File: src/rtl/cgra_config_arbiter_pkg.sv
// Shared types for the CGRA configuration arbiter.
// FSM states and the issue-register bundle.
package cfg_arb_pkg;

    localparam int ADDR_W = 32;
    localparam int DATA_W = 32;

    typedef enum logic [1:0] {
        IDLE,
        RD_WAIT,
        RD_RESP
    } arb_state_t;

    // Issue register; fields sized to the widest supported bus.
    typedef struct packed {
        logic [ADDR_W-1:0] addr;
        logic [DATA_W-1:0] data;
        logic              read;
        logic              write;
    } cfg_req_t;

endpackage

File: src/rtl/cgra_config_arbiter_if.sv
// Requester ports plus interconnect config bus of the arbiter.
// slave = arbiter side, master = requesters and interconnect.
interface cgra_config_arbiter_if #(
    parameter int N_PORTS = 8,
    parameter int ADDR_W  = 32,
    parameter int DATA_W  = 32
);
    logic [N_PORTS-1:0]        req_valid;
    logic [N_PORTS-1:0]        req_ready;
    logic [N_PORTS*ADDR_W-1:0] req_addr;
    logic [N_PORTS*DATA_W-1:0] req_data;
    logic [N_PORTS-1:0]        req_read;
    logic [N_PORTS-1:0]        req_write;
    logic [N_PORTS-1:0]        rsp_valid;
    logic [DATA_W-1:0]         rsp_data;
    logic [ADDR_W-1:0]         cfg_addr;
    logic [DATA_W-1:0]         cfg_data;
    logic                      cfg_read;
    logic                      cfg_write;
    logic [DATA_W-1:0]         cfg_rd_data;

    modport slave (
        input  req_valid, req_addr, req_data, req_read, req_write,
        input  cfg_rd_data,
        output req_ready, rsp_valid, rsp_data,
        output cfg_addr, cfg_data, cfg_read, cfg_write
    );

    modport master (
        output req_valid, req_addr, req_data, req_read, req_write,
        output cfg_rd_data,
        input  req_ready, rsp_valid, rsp_data,
        input  cfg_addr, cfg_data, cfg_read, cfg_write
    );
endinterface

File: src/rtl/cgra_config_arbiter_rr_arbiter.sv
// Round-robin grant with the last-grant pointer held locally.
// Search starts one past the last granted port and wraps.
module rr_arbiter #(
    parameter int N_PORTS = 8,
    parameter int IW      = (N_PORTS > 1) ? $clog2(N_PORTS) : 1
) (
    input  logic               clk,
    input  logic               reset,
    input  logic [N_PORTS-1:0] req,
    input  logic               en,
    output logic [N_PORTS-1:0] grant,
    output logic [IW-1:0]      idx
);
    logic [IW-1:0] ptr;
    logic [IW-1:0] j;
    logic          found;

    always_comb begin
        grant = '0;
        idx   = '0;
        found = 1'b0;
        j     = '0;
        for (int k = 1; k <= N_PORTS; k++) begin
            j = IW'((int'(ptr) + k) % N_PORTS);
            if (en && !found && req[j]) begin
                found    = 1'b1;
                grant[j] = 1'b1;
                idx      = j;
            end
        end
    end

    always_ff @(posedge clk) begin
        if (reset) begin
            ptr <= IW'(N_PORTS - 1);
        end else if (found) begin
            ptr <= idx;
        end
    end

endmodule

File: src/rtl/cgra_config_arbiter.sv
// Merges per-slice config requests onto one interconnect config bus.
// Writes issue one per cycle; reads block until the response returns.
module cgra_config_arbiter
    import cfg_arb_pkg::*;
#(
    parameter int N_PORTS  = 8,
    parameter int ADDR_W   = cfg_arb_pkg::ADDR_W,
    parameter int DATA_W   = cfg_arb_pkg::DATA_W,
    parameter int READ_LAT = 1
) (
    input  logic                  clk,
    input  logic                  reset,
    cgra_config_arbiter_if.slave  bus,
    output logic                  err_both
);
    localparam int IW = (N_PORTS > 1) ? $clog2(N_PORTS) : 1;
    localparam int CW = 3;

    arb_state_t         state;
    arb_state_t         state_nx;
    logic [N_PORTS-1:0] grant;
    logic [IW-1:0]      gidx;
    logic               acc;
    logic [ADDR_W-1:0]  sel_addr;
    logic [DATA_W-1:0]  sel_data;
    logic               sel_rd;
    logic               sel_wr;
    cfg_req_t           iss;
    logic [CW-1:0]      cnt;
    logic [IW-1:0]      rd_port;
    logic [N_PORTS-1:0] rsp_valid_q;
    logic [DATA_W-1:0]  rsp_data_q;

    rr_arbiter #(.N_PORTS(N_PORTS), .IW(IW)) u_rr (
        .clk   (clk),
        .reset (reset),
        .req   (bus.req_valid),
        .en    (state == IDLE && !reset),
        .grant (grant),
        .idx   (gidx)
    );

    assign acc           = |grant;
    assign bus.req_ready = grant;
    assign sel_rd        = |(grant & bus.req_read);
    assign sel_wr        = |(grant & bus.req_write);

    always_comb begin
        sel_addr = '0;
        sel_data = '0;
        for (int i = 0; i < N_PORTS; i++) begin
            if (grant[i]) begin
                sel_addr = bus.req_addr[i*ADDR_W +: ADDR_W];
                sel_data = bus.req_data[i*DATA_W +: DATA_W];
            end
        end
    end

    always_ff @(posedge clk) begin
        if (reset) begin
            state <= IDLE;
        end else begin
            state <= state_nx;
        end
    end

    always_comb begin
        state_nx = state;
        unique case (state)
            IDLE:    if (acc && sel_rd && !sel_wr) state_nx = RD_WAIT;
            RD_WAIT: if (cnt == '0) state_nx = RD_RESP;
            RD_RESP: state_nx = IDLE;
            default: state_nx = IDLE;
        endcase
    end

    // A request carrying both flags issues as a write.
    always_ff @(posedge clk) begin
        if (reset) begin
            iss         <= '0;
            cnt         <= '0;
            rd_port     <= '0;
            err_both    <= 1'b0;
            rsp_valid_q <= '0;
            rsp_data_q  <= '0;
        end else begin
            iss.read    <= 1'b0;
            iss.write   <= 1'b0;
            rsp_valid_q <= '0;
            if (acc) begin
                iss.addr  <= cfg_arb_pkg::ADDR_W'(sel_addr);
                iss.data  <= cfg_arb_pkg::DATA_W'(sel_data);
                iss.write <= sel_wr;
                iss.read  <= sel_rd & ~sel_wr;
                rd_port   <= gidx;
                if (sel_rd && sel_wr) err_both <= 1'b1;
            end
            if (acc && sel_rd && !sel_wr) begin
                cnt <= CW'(READ_LAT);
            end else if (state == RD_WAIT && cnt != '0) begin
                cnt <= cnt - CW'(1);
            end
            if (state == RD_WAIT && cnt == '0) begin
                rsp_valid_q[rd_port] <= 1'b1;
                rsp_data_q           <= bus.cfg_rd_data;
            end
        end
    end

    assign bus.cfg_addr  = iss.addr[ADDR_W-1:0];
    assign bus.cfg_data  = iss.data[DATA_W-1:0];
    assign bus.cfg_read  = iss.read;
    assign bus.cfg_write = iss.write;
    assign bus.rsp_valid = rsp_valid_q;
    assign bus.rsp_data  = rsp_data_q;

endmodule
File: src/flat_wrapper.sv
// flat-port wrapper written by rule: the top's interface ports become plain ports
module cgra_config_arbiter_flat import cfg_arb_pkg::*;
#(
    parameter int N_PORTS  = 8,
    parameter int ADDR_W   = cfg_arb_pkg::ADDR_W,
    parameter int DATA_W   = cfg_arb_pkg::DATA_W,
    parameter int READ_LAT = 1
)
  (clk, reset, err_both, bus_req_valid, bus_req_addr, bus_req_data, bus_req_read, bus_req_write, bus_cfg_rd_data, bus_req_ready, bus_rsp_valid, bus_rsp_data, bus_cfg_addr, bus_cfg_data, bus_cfg_read, bus_cfg_write);
  cgra_config_arbiter_if #(.N_PORTS(N_PORTS), .ADDR_W(ADDR_W), .DATA_W(DATA_W)) bus_i ();
  input  logic clk;
  input  logic reset;
  output logic err_both;
  input wire logic [$bits(bus_i.req_valid)-1:0] bus_req_valid;
  input wire logic [$bits(bus_i.req_addr)-1:0] bus_req_addr;
  input wire logic [$bits(bus_i.req_data)-1:0] bus_req_data;
  input wire logic [$bits(bus_i.req_read)-1:0] bus_req_read;
  input wire logic [$bits(bus_i.req_write)-1:0] bus_req_write;
  input wire logic [$bits(bus_i.cfg_rd_data)-1:0] bus_cfg_rd_data;
  output wire logic [$bits(bus_i.req_ready)-1:0] bus_req_ready;
  output wire logic [$bits(bus_i.rsp_valid)-1:0] bus_rsp_valid;
  output wire logic [$bits(bus_i.rsp_data)-1:0] bus_rsp_data;
  output wire logic [$bits(bus_i.cfg_addr)-1:0] bus_cfg_addr;
  output wire logic [$bits(bus_i.cfg_data)-1:0] bus_cfg_data;
  output wire logic [$bits(bus_i.cfg_read)-1:0] bus_cfg_read;
  output wire logic [$bits(bus_i.cfg_write)-1:0] bus_cfg_write;
  assign bus_i.req_valid = bus_req_valid;
  assign bus_i.req_addr = bus_req_addr;
  assign bus_i.req_data = bus_req_data;
  assign bus_i.req_read = bus_req_read;
  assign bus_i.req_write = bus_req_write;
  assign bus_i.cfg_rd_data = bus_cfg_rd_data;
  assign bus_req_ready = bus_i.req_ready;
  assign bus_rsp_valid = bus_i.rsp_valid;
  assign bus_rsp_data = bus_i.rsp_data;
  assign bus_cfg_addr = bus_i.cfg_addr;
  assign bus_cfg_data = bus_i.cfg_data;
  assign bus_cfg_read = bus_i.cfg_read;
  assign bus_cfg_write = bus_i.cfg_write;
  cgra_config_arbiter #(.N_PORTS(N_PORTS), .ADDR_W(ADDR_W), .DATA_W(DATA_W), .READ_LAT(READ_LAT)) u_core (.clk(clk), .reset(reset), .bus(bus_i), .err_both(err_both));
endmodule
File: config.mk
export PLATFORM = asap7
export DESIGN_NAME = cgra_config_arbiter_flat
export DESIGN_NICKNAME = d
export VERILOG_FILES = /design/src/rtl/cgra_config_arbiter_pkg.sv /design/src/rtl/cgra_config_arbiter_if.sv /design/src/rtl/cgra_config_arbiter_rr_arbiter.sv /design/src/rtl/cgra_config_arbiter.sv /design/src/flat_wrapper.sv
export SDC_FILE = /design/constraint.sdc
export NUM_CORES = 1
export LEC_CHECK = 0
export BUFFER_PORTS_ARGS = -buffer_cell BUFx2_ASAP7_75t_R
export CAP_MARGIN = 5
export CORE_AREA = 2 2 21.6 21.8
export CORNER = WC
export DETAILED_ROUTE_END_ITERATION = 8
export DIE_AREA = 0 0 23.6 23.8
export GPL_ROUTABILITY_DRIVEN = 0
export PLACE_DENSITY = 0.75
export SETUP_SLACK_MARGIN = 40.0
export SYNTH_ARGS = -nofsm -noshare
export SYNTH_HDL_FRONTEND = slang
export SYNTH_HIERARCHICAL = 1
export SYNTH_MINIMUM_KEEP_SIZE = 0
export SYNTH_SLANG_ARGS = --single-unit
File: constraint.sdc
# times in ps, capacitances in fF
create_clock -name clk -period 1395 [get_ports clk]
set_clock_uncertainty 20 [all_clocks]
set_input_delay 279 -clock clk [delete_from_list [all_inputs] [get_ports clk]]
set_output_delay 279 -clock clk [all_outputs]
set_load 1 [all_outputs]
Word level (Yosys, flattened, before mapping)
Index checks and enable logic that the tools add are counted.
Operators by class
  divide/modulo/power cells: 0
  shift operators: 0
  equality and inequality tests: 3
  add/sub/neg operators: 9
  $mul: 0
  reductions and logical operators: 51
  bitwise gates (word level): 13
  multiplexer cells: 79
  order comparisons: 18
Operators with widths (count)
  2-to-1 mux 32 bit: 16
  2-to-1 mux 8 bit: 8
  OR 8 bit: 7
  < comparator 3 x 4 -> 1 bit, second input constant: 9
  logical AND 1 bit: 30
  demux 1 bit (select 3 bit): 9
  greater-or-equal comparator 3 x 1 -> 1 bit, second input constant: 9
  2-to-1 mux 1 bit: 27
  binary-select mux 1 bit (select 3 bit): 8
  2-to-1 mux 3 bit: 8
  OR reduction 8 bit: 3
  AND 8 bit: 2
  adder 3 bit, second input constant: 4
  logical NOT 1 bit: 9
  adder 3 x 1 -> 3 bit, second input constant: 2
  adder 3 x 2 -> 3 bit, second input constant: 2
  OR reduction 2 bit: 3
  2-to-1 mux 2 bit: 2
  case mux 2 bit (2 select lines): 1
  AND reduction 2 bit: 2
  logical NOT 3 bit: 1
  NOT 1 bit: 3
  nonzero test 3 bit: 1
  subtractor 3 x 1 -> 3 bit, second input constant: 1
  other kinds (6): 6
Word-level totals
  memories: 0
  bits in latches: 0
  input bits: 570
  logic and storage cells: 185
  bits in writable memories: 0
  bits in registers: 118
  output and inout bits: 115
  bits in read-only memories: 0

Depth between registers and ports, before layout
Gate-level depths: netlist of run 1.
  word-level depth: 41
  mapped depth: 19
  gate-level depth less buffers: 14

Hierarchy
The synthesis of run 1 kept the hierarchy.
By module, submodules not included
  cgra_config_arbiter: times used 1, area an instance 139.297 um^2, sequential area each 33.534 um^2, cells an instance 1163
  rr_arbiter: times used 1, area an instance 21.826 um^2, sequential area each 0.875 um^2, cells an instance 200

Least setup slack after synthesis of run 1
No wires, ideal clock.
  kind: input port to flip-flop
  start point: in reset
  end point: reg u_core.iss, in the netlist u_core/bus.cfg_addr[10]
  stages on the path: 18
  setup time: 29.8 ps
  arrival time: 1057.2 ps
  setup slack: 288.0 ps
  buffers on the path: 5
  data required time: 1345.2 ps
  cell sequence: INVx1 -> AND3x1 -> BUFx2 -> INVx1 -> OR4x1 -> OA21x2 -> AND4x2 -> BUFx6f -> AO32x1 -> AO32x1 -> OR3x2 -> BUFx6f -> OR4x1 -> OR3x1 -> BUFx6f -> BUFx12f -> OA211x2 -> AOI211x1
Between the ends
  elaborated cells between the ends (all ways): 55
  classes of those cells: 23 x mux; 7 x bitwise; 25 x reduce/logical
RTL lines
  start: declaration: line flat_wrapper.sv:12  | input logic reset;
  logical NOT 1 bit (*): line cgra_config_arbiter.sv:38  | .en (state == IDLE && !reset),
  logical AND 1 bit (*): line cgra_config_arbiter.sv:38
  logical AND 1 bit: line cgra_config_arbiter_rr_arbiter.sv:25  | if (en && !found && req[j]) begin
  2-to-1 mux 1 bit: line cgra_config_arbiter_rr_arbiter.sv:25
  logical NOT 1 bit: line cgra_config_arbiter_rr_arbiter.sv:25
  logical AND 1 bit (2 in a row): line cgra_config_arbiter_rr_arbiter.sv:25
  2-to-1 mux 1 bit: line cgra_config_arbiter_rr_arbiter.sv:25
  logical NOT 1 bit: line cgra_config_arbiter_rr_arbiter.sv:25
  [15 not listed]
  logical NOT 1 bit: line cgra_config_arbiter_rr_arbiter.sv:25
  logical AND 1 bit (2 in a row): line cgra_config_arbiter_rr_arbiter.sv:25
  2-to-1 mux 1 bit: line cgra_config_arbiter_rr_arbiter.sv:25
  logical NOT 1 bit: line cgra_config_arbiter_rr_arbiter.sv:25
  logical AND 1 bit (2 in a row): line cgra_config_arbiter_rr_arbiter.sv:25
  2-to-1 mux 8 bit (*): line cgra_config_arbiter_rr_arbiter.sv:25
  net bus_req_ready[1]: line flat_wrapper.sv:20  | output wire logic [$bits(bus_i.req_ready)-1:0] bus_req_ready;
  2-to-1 mux 32 bit (7 in a row): line cgra_config_arbiter.sv:52  | if (grant[i]) begin
  end: declaration: line cgra_config_arbiter.sv:28  | cfg_req_t iss;
The timed path passes the listed nets; every way through them passes the cells marked *.
A chain may end at the register's enable or synchronous reset.

Worst setup path in the final report of run 1
  start point: reg u_core.u_rr.ptr[1]
  end point: out bus_req_ready[1]
Between the ends
  cells in the longest elaborated chain, start to end: 33
  elaborated cells between the ends (all ways): 108
  classes of those cells: 8 x add/sub; 16 x order compare; 47 x mux; 7 x bitwise; 30 x reduce/logical
Ends and longest elaborated chain
  start: declaration: line cgra_config_arbiter_rr_arbiter.sv:14  | logic [IW-1:0] ptr;
  start signal: assignment: line cgra_config_arbiter_rr_arbiter.sv:35  | ptr <= IW'(N_PORTS - 1);
  start signal: assignment: line cgra_config_arbiter_rr_arbiter.sv:37  | ptr <= idx;
  adder 3 x 1 -> 3 bit: line cgra_config_arbiter_rr_arbiter.sv:24  | j = IW'((int'(ptr) + k) % N_PORTS);
  binary-select mux 1 bit (select 3 bit): line cgra_config_arbiter_rr_arbiter.sv:25
  2-to-1 mux 1 bit (implied by the code): line cgra_config_arbiter_rr_arbiter.sv:25
  logical AND 1 bit: line cgra_config_arbiter_rr_arbiter.sv:25
  2-to-1 mux 1 bit: line cgra_config_arbiter_rr_arbiter.sv:25
  logical NOT 1 bit: line cgra_config_arbiter_rr_arbiter.sv:25
  logical AND 1 bit (2 in a row): line cgra_config_arbiter_rr_arbiter.sv:25
  2-to-1 mux 1 bit: line cgra_config_arbiter_rr_arbiter.sv:25
  [13 not listed]
  logical AND 1 bit (2 in a row): line cgra_config_arbiter_rr_arbiter.sv:25
  2-to-1 mux 1 bit: line cgra_config_arbiter_rr_arbiter.sv:25
  logical NOT 1 bit: line cgra_config_arbiter_rr_arbiter.sv:25
  logical AND 1 bit (2 in a row): line cgra_config_arbiter_rr_arbiter.sv:25
  2-to-1 mux 1 bit: line cgra_config_arbiter_rr_arbiter.sv:25
  logical NOT 1 bit: line cgra_config_arbiter_rr_arbiter.sv:25
  logical AND 1 bit (2 in a row): line cgra_config_arbiter_rr_arbiter.sv:25
  2-to-1 mux 8 bit (*): line cgra_config_arbiter_rr_arbiter.sv:25
  end: declaration: line flat_wrapper.sv:20
Every way passes the cells marked *; elsewhere a longest branch is shown, timed or not. The select of a mux whose other input is x is not followed.

==> impl_metrics.py, run 1 <==
metrics = {
    "timing": {
        "fin_crit_sh": 0.9009,
        "relSlewSlack": -0.02423,
        "min_period_ps": 1257,
        "rsz0062_at_grt": "false",
        "tightest_slew_ps": 327.8,
        "final_max_slew_viol_count": 13,
        "setup_tns_ps": 0,
        "hold_violations": 0,
        "setup-violations-final": 0,
        "setup_ws_ps": 138.2,
        "fmax_mhz": 795.7,
    },
    "worst_setup_path": {
        "endpoint_kind": "primary output",
        "cp_max_fo": 28,
        "crit_family": "simple AND/OR/NAND/NOR gates",
        "critPathMaxStageDelay_ps": 161,
        "cp-start-kind": "flop",
        "cpMostUsedCell": "BUFx2",
        "required_ps": 1096,
        "cp_cell_sequence": "BUFx2 > NAND2x1 > OA211x2 > OR4x1 > OA21x2 > AND4x2 > AND2x2 > AO222x2 > OR3x2 > BUFx2",
        "path_buf_inv": 2,
        "crit_type": "flop to primary output",
        "cp_slowest_cell": "DFFHQNx2",
        "critPathArrivalTime_ps": 958,
    },
    "grt": {
        "grt_max_degree": 82,
        "grt_pass1_wl_um": 10410,
        "grt_overflow": 0,
        "track_usage": 0.1527,
        "grt_pass1_vias": 15528,
    },
    "floorplan": {
        "die_area_um2": 561.7,
        "row_count": 72,
        "io-pin-count": 685,
        "dieWidth_um": 23.60,
        "core_area_um2": 380.0,
        "start_util": 0.4240,
        "die-height_um": 23.80,
    },
    "yosys": {
        "yosysSeqAreaShare": 0.2136,
        "synthCells": 1363,
        "synth_nets": 1933,
        "async_flop_share": 0,
        "synth_area_um2": 161.1,
        "syn_area_per_cell_um2": 0.1182,
        "synth_seq_cells": 118,
        "ys.flop_type": "DFFHQNx1",
        "ys_warn_count": 34,
        "synth_cell_types": 44,
    },
    "final_layout": {
        "diodes": 0,
        "fillers": 2034,
        "final_common_cell": "BUFx2",
        "stdcell_count": 2060,
        "syn_to_final_growth_pct": 29.74,
        "nets": 2473,
        "layout-drive-gt1-share": 0.5308,
        "mostFrequentLayoutCells": "BUFx2, INVx1, AO221x1, DFFHQNx1, AO21x1",
    },
    "clock_network": {
        "cts_buffers": 17,
        "cts_buffer_depth": 2,
        "cts_resized": 0,
        "cts_tree": "built",
        "hold_buffers": 0,
        "path_clk_slew_ps": 23,
        "cts_root_buf": "BUFx4",
        "post-cts-setup-buffer-count": 0,
        "clkSinkCount": 118,
        "htree_levels": 4,
        "clock_latency_ps": 126,
    },
    "drt": {
        "vias": 17196,
        "routed_wl_um": 7564,
        "drt-wirelength-per-cell_um": 3.672,
        "ant_nets": 0,
        "drt_first_pass_iters": 5,
        "wl_m3_um": 2910,
        "m2_length_um": 2245,
        "drt-initial-drc-count": 614,
        "dr_wl_m4_um": 1424,
        "viasPerCell": 8.348,
        "drc": 0,
    },
    "min_path": {
        "hold_path_class": "flop to flop",
    },
    "outcome": {
        "violations": "max-slew violations",
        "outcome": "finished with violations",
    },
    "job": {
        "maxCapViolCount": 0,
    },
    "placement": {
        "place_ws_ps": 103.2,
        "post-dp-hpwl_um": 6087,
        "placed_cells": 2028,
        "port_buffers": 684,
    },
}
[through the flow]
step | hold slack (ps) | utilization | cell area (µm²)
after floorplan | 62.47 | - | 161.1
after global placement | 64.93 | 0.5337 | 202.8
after detailed placement | 64.58 | 0.5337 | 202.8
after CTS | 66.09 | 0.5501 | 209.0
after global routing | 67.02 | 0.5501 | 209.0
final | 64.82 | 0.5501 | 209.0
[final timing paths]
kind / slack (ps) / endpoint / startpoint / depth (start not counted)
max: 138 / bus_req_ready[1] / u_core/u_rr/ptr[1] / 10
min reg2reg: 65 / u_core/bus.cfg_data[7] / u_core/bus.cfg_data[7] / 1
max reg2reg: 203 / u_core/bus.cfg_addr[13] / u_core/u_rr/ptr[1] / 15
min: 65 / u_core/bus.cfg_data[7] / u_core/bus.cfg_data[7] / 1
[cell families after synthesis]
kind of cell / Yosys count / share of synthesized area
xor gates and xnor gates: 6 / 0.006153
AOI/OAI and AO/OA: 639 / 0.5182
and+or+nand+nor: 185 / 0.1073
DFF: 118 / 0.2136
buffers and inverters: 415 / 0.1547
[sequential cells by signal, indices dropped and copies added, names as in the netlist]
register and cells:
u_core/u_rr/ptr 3, u_core/bus.cfg_addr 32, u_core/bus.cfg_read 1, u_core/bus.cfg_data 32, u_core/bus.cfg_write 1, u_core/bus.rsp_data 32, u_core/err_both 1, u_core/rd_port 3
u_core/state 2, u_core/cnt 3, u_core/bus.rsp_valid 8
[per-layer routing]
layer,track usage,part of all wire
M2,0.3029,0.30
M3,0.2533,0.38
M4,0.09718,0.19
M5,0.1055,0.12
M6,0.007636,0.0052
M7,0,0
[layout make-up]
class                   count  area, µm²  area share
repair buffers            713      52.62      0.2517
inverters                 223      9.783     0.04680
multi-input cells         830      101.8      0.4870
clock inverters            11      1.662    0.007951
well taps                 144      4.199     0.02009
flip-flops and latches    118      34.42      0.1647
clock buffers              21      4.564     0.02183
[Yosys cell counts, drive strengths merged, types with 10 or more instances]
cell type / count / area [µm²]
AND4: 10 / 1.050
AO21: 100 / 8.777
AOI21: 48 / 5.599
OR3: 12 / 1.064
OR2: 59 / 5.161
INV: 223 / 9.769
OA211: 91 / 10.61
NOR2: 14 / 1.283
OA21: 57 / 5.817
AND3: 19 / 1.677
AOI211: 42 / 7.348
BUF: 192 / 15.16
AOI22: 47 / 6.853
AO22: 32 / 4.199
AND2: 37 / 3.295
AO32: 37 / 4.316
NAND2: 14 / 1.283
DFFHQN: 118 / 34.41
AOI221: 44 / 8.981
AO221: 130 / 18.95
[worst reg2reg max path, stage delays in order (launching register included)]
cell,delay (ps)
DFFHQNx2,164
BUFx2,100
NAND2x1,37
OA211x2,49
NOR2x1,25
AOI22x1,54
AND4x2,106
AND4x2,84
AO222x2,45
AO211x2,69
OR2x2,60
BUFx2,109
AO221x1,126
AOI221x1,23
OA211x2,60
AOI211x1,25
Power of run 1 is not shown: default switching activity piles up to over one toggle a cycle in this logic, so the estimate is an artifact.
==> run 2: changes to the inputs <==
--- a/config.mk
+++ b/config.mk
@@ -7,13 +7,14 @@
 export LEC_CHECK = 0
 export BUFFER_PORTS_ARGS = -buffer_cell BUFx2_ASAP7_75t_R
 export CAP_MARGIN = 5
-export CORE_AREA = 2 2 21.6 21.8
+export CORE_MARGIN = 2
+export CORE_UTILIZATION = 43
 export CORNER = WC
 export DETAILED_ROUTE_END_ITERATION = 8
-export DIE_AREA = 0 0 23.6 23.8
 export GPL_ROUTABILITY_DRIVEN = 0
-export PLACE_DENSITY = 0.75
+export PLACE_DENSITY = 0.8
 export SETUP_SLACK_MARGIN = 40.0
+export SKIP_CTS_REPAIR_TIMING = 1
 export SYNTH_ARGS = -nofsm -noshare
 export SYNTH_HDL_FRONTEND = slang
 export SYNTH_HIERARCHICAL = 1
==> constraint.sdc (replaced) <==
# times in ps, capacitances in fF
create_clock -name clk -period 1030 [get_ports clk]
set_clock_uncertainty 20 [all_clocks]
set_input_delay 206 -clock clk [delete_from_list [all_inputs] [get_ports clk]]
set_output_delay 206 -clock clk [all_outputs]
set_load 1 [all_outputs]
==> run 2 against run 1 <==
Against the previous run: critical endpoint is now bus_req_ready[2]; the flow now finishes without violations; flip-flop and latch count unchanged; register-to-register slack worse by 150 ps; design area increased by 4.1%.
==> impl_metrics.py, run 2 (same netlist as run 1, synthesis figures left out) <==
metrics = {
    "drt": {
        "drc": 0,
        "vias": 17770,
        "routed_wl_um": 7587,
        "drt_first_pass_iters": 5,
        "drt-wirelength-per-cell_um": 3.564,
        "ant_nets": 0,
        "viasPerCell": 8.347,
        "drt-initial-drc-count": 736,
    },
    "worst_setup_path": {
        "critPathArrivalTime_ps": 783,
        "cp_max_fo": 7,
        "crit_start": "u_core/u_rr/ptr[1]",
        "cp-start-kind": "flop",
        "reg2reg_from": "u_core/u_rr/ptr[1]",
        "required_ps": 804,
        "crit_type": "flop to primary output",
        "endpoint_kind": "primary output",
    },
    "final_layout": {
        "syn_to_final_growth_pct": 35.12,
        "mostFrequentLayoutCells": "BUFx2, INVx1, AO221x1, DFFHQNx1, AO21x1",
        "final_util": 0.5891,
        "final_common_cell": "BUFx2",
        "fillers": 1898,
        "multiInputGateArea_um2": 102.3,
        "seqCellArea_um2": 34.45,
        "diodes": 0,
        "layout-drive-gt1-share": 0.5531,
        "nets": 2544,
    },
    "grt": {
        "grt_use_m4": 0.09851,
        "grt_pass1_wl_um": 10180,
        "track_usage": 0.1545,
        "grt_pass1_vias": 15875,
        "grt_use_m3": 0.2690,
        "grt_max_degree": 87,
        "grt_overflow": 0,
        "grt_use_m2": 0.3046,
        "grt_busiest_layer": "M2",
    },
    "floorplan": {
        "start_util": 0.4360,
        "dieWidth_um": 23.36,
        "die_area_um2": 545.5,
        "die-height_um": 23.36,
        "io-pin-count": 685,
        "row_count": 71,
        "core_area_um2": 369.6,
    },
    "timing": {
        "hold_violations": 0,
        "tightest_slew_ps": 233.2,
        "min_period_ps": 1009,
        "setup_tns_ps": 0,
        "rsz0062_at_grt": "true",
        "fin_crit_sh": 0.9797,
        "holdWs_ps": 65.39,
        "final_max_slew_viol_count": 0,
        "fmax_mhz": 991.0,
        "relSlewSlack": 0.2713,
        "setup-violations-final": 0,
    },
    "outcome": {
        "outcome": "finished clean",
    },
    "min_path": {
        "min_from": "u_core/bus.cfg_addr[31]",
        "hold_path_class": "flop to flop",
    },
    "clock_network": {
        "cts_tree": "built",
        "path_clk_slew_ps": 24,
        "clkSinkCount": 118,
        "cts_buffers": 17,
        "cts_root_buf": "BUFx4",
        "clock_latency_ps": 125,
        "htree_levels": 4,
        "cts_buffer_depth": 2,
    },
    "placement": {
        "port_buffers": 684,
        "post-dp-hpwl_um": 6055,
    },
    "job": {
        "maxCapViolCount": 0,
    },
}
-- run 2: changes by cell type in the layout (fill, tap and decap cells not counted), moves of 4 or more --
cell and delta:
BUFx3 +8, BUFx12f +4, INVx6 -4, BUFx5 -4, BUFx6f +23, BUFx2 +38
-- run 2: path summary, 6_finish.rpt --
| path | endpoint | slack [ps] | cells after the start |
|---|---|---|---|
| setup / recovery | bus_req_ready[2] | 21 | 11 |
| hold / removal | u_core/bus.cfg_addr[31] | 65 | 1 |
| setup reg to reg | u_core/bus.cfg_addr[14] | 52 | 18 |
| hold reg to reg | u_core/bus.cfg_addr[31] | 65 | 1 |
-- run 2: cell type report --
type                    count  share of cell area
clock buffers              22             0.02110
clock inverters            10            0.006362
inverters                 223             0.04520
multi-input cells         830              0.4699
flip-flops and latches    118              0.1583
well taps                 142             0.01902
repair buffers            784              0.2801
-- run 2: metal layers --
metal | up-vias | wire length [µm]
M2 | 8758 | 2185
M1 | 6290 | -
M5 | 0 | 883
M7 | - | 0
M6 | 0 | 0
M4 | 545 | 1453
M3 | 2177 | 3065
-- run 2: worst max-delay path, cell delays in order (launching register included) --
cell	delay, ps
DFFHQNx2	114
BUFx6f	41
BUFx6f	27
OA211x2	51
OR4x1	70
OA21x2	43
AND4x2	47
AND2x4	40
AO222x2	65
OR4x2	89
BUFx16f	42
BUFx6f	25
-- run 2: through the flow --
stage               cells  setup slack, ps  area (µm²)
floorplan            1363            44.38       161.3
global placement     2050            14.32       205.2
detailed placement   2050            4.232       205.2
CTS                  2082           -63.01       211.2
global route         2129            2.677       217.7
finish               2129            20.93       217.7
Power of run 2 is left out for the same reason.
==> run 3: changes to the inputs <==
--- a/config.mk
+++ b/config.mk
@@ -5,7 +5,7 @@
 export SDC_FILE = /design/constraint.sdc
 export NUM_CORES = 1
 export LEC_CHECK = 0
-export BUFFER_PORTS_ARGS = -buffer_cell BUFx2_ASAP7_75t_R
+export BUFFER_PORTS_ARGS = -buffer_cell BUFx4_ASAP7_75t_R
 export CAP_MARGIN = 5
 export CORE_MARGIN = 2
 export CORE_UTILIZATION = 43
==> run 3 against run 2 <==
Against the previous run: cell count rose by 0.33%; maximum frequency about the same; routed wire length up 4.4%; register-to-register slack hardly changed; sequential share of layout area fell by 1.3 points; largest cell class unchanged; die area did not move; global-route usage rose by 0.96 points; hold slack better by 0.52 ps; first-iteration DRC count is 2.9% lower; design area rose by 9.3%; non-clock buffer count increased by 6; critical endpoint is now bus_req_ready[6].
==> impl_metrics.py, run 3 (same netlist as run 1, synthesis figures left out) <==
metrics = {
    "floorplan": {
        "start_util": 0.4360,
        "dieWidth_um": 23.36,
        "die-height_um": 23.36,
        "row_count": 71,
        "core_area_um2": 369.6,
        "io-pin-count": 685,
        "die_area_um2": 545.5,
    },
    "worst_setup_path": {
        "critPathArrivalTime_ps": 783,
        "cp_cell_sequence": "BUFx6f > NAND2x2 > XNOR2x2 > AND2x4 > AOI22x1 > AND4x2 > BUFx6f > AND4x1 > AO21x2 > BUFx3 > AO211x2 > BUFx6f",
        "cpMostUsedCell": "BUFx6f",
        "crit_family": "simple AND/OR/NAND/NOR gates",
        "cp_max_fo": 7,
        "cp-start-kind": "flop",
        "endpoint_kind": "primary output",
        "critPathMaxStageDelay_ps": 126,
        "path_buf_inv": 4,
        "cp_slowest_cell": "DFFHQNx2",
        "required_ps": 804,
        "crit_type": "flop to primary output",
    },
    "final_layout": {
        "layout-drive-gt1-share": 0.5532,
        "syn_to_final_growth_pct": 47.69,
        "fillers": 1940,
        "final_common_cell": "BUFx4",
        "seqCellArea_um2": 34.45,
        "multiInputGateArea_um2": 102.3,
        "design_area_um2": 238.0,
        "diodes": 0,
        "nets": 2551,
        "mostFrequentLayoutCells": "BUFx4, INVx1, AO221x1, DFFHQNx1, AO21x1",
    },
    "drt": {
        "dr_wl_m4_um": 1389,
        "drc": 0,
        "drt-wirelength-per-cell_um": 3.708,
        "m2_length_um": 2366,
        "ant_nets": 0,
        "drt_first_pass_iters": 5,
        "routed.top_layer": "M7",
        "viasPerCell": 8.303,
        "drt-initial-drc-count": 715,
        "routed_wl_um": 7921,
        "wl_m3_um": 3072,
        "vias": 17736,
    },
    "clock_network": {
        "clkSinkCount": 118,
        "htree_levels": 4,
        "cts_buffers": 17,
        "cts_tree": "built",
        "clock_latency_ps": 127,
        "cts_buffer_depth": 2,
        "cts_root_buf": "BUFx4",
        "path_clk_slew_ps": 24,
    },
    "timing": {
        "setup-violations-final": 0,
        "tightest_slew_ps": 264.4,
        "hold_violations": 0,
        "relSlewSlack": 0.1736,
        "rsz0062_at_grt": "true",
        "fin_crit_sh": 0.9796,
        "fmax_mhz": 991.0,
        "min_period_ps": 1009,
        "final_max_slew_viol_count": 0,
        "setup_tns_ps": 0,
    },
    "job": {
        "maxCapViolCount": 0,
    },
    "placement": {
        "placed_cell_area_um2": 225.6,
        "port_buffers": 684,
        "post-dp-hpwl_um": 6421,
    },
    "grt": {
        "grt_pass1_wl_um": 10630,
        "track_usage": 0.1641,
        "grt_pass1_vias": 15806,
        "grt_overflow": 0,
        "grt_max_degree": 87,
    },
    "min_path": {
        "hold_path_class": "flop to flop",
    },
    "outcome": {
        "outcome": "finished clean",
    },
}
## run 3: path summary, 6_finish.rpt
check             depth (start not counted)  slack (ps)                    start                      end
hold reg to reg                           1          66  u_core/bus.cfg_data[10]  u_core/bus.cfg_data[10]
setup reg to reg                         16          53       u_core/u_rr/ptr[1]  u_core/bus.cfg_data[21]
setup / recovery                         12          21       u_core/u_rr/ptr[1]         bus_req_ready[6]
hold / removal                            1          66  u_core/bus.cfg_data[10]  u_core/bus.cfg_data[10]
## run 3: cell type report
type                    instances  share of cell area
flip-flops and latches        118              0.1448
inverters                     223             0.04148
multi-input cells             830              0.4301
well taps                     142             0.01740
clock inverters                14             0.01164
repair buffers                790              0.3384
repair inverters                1           0.0002451
clock buffers                  18             0.01599
## run 3: layer usage
metal,GRT usage,vias to the layer above
M1,-,6303
M2,0.3231,8852
M3,0.2733,1988
M4,0.1017,571
M5,0.1168,14
M6,0.009646,8
M7,0,-
## run 3: through the flow
| stage | instances | hold WS, ps | setup slack (ps) | utilization |
|---|---|---|---|---|
| 2_1_floorplan | 1363 | 62.47 | 44.38 | - |
| 3_3_place_gp | 2056 | 65.31 | -6.318 | 0.6104 |
| 3_5_place_dp | 2056 | 64.67 | -19.23 | 0.6104 |
| 4_1_cts | 2088 | 66.27 | -28.04 | 0.6282 |
| 5_1_grt | 2136 | 69.06 | 0.4814 | 0.6439 |
| 6_report | 2136 | 65.91 | 20.97 | 0.6439 |
Power of run 3 is left out for the same reason.
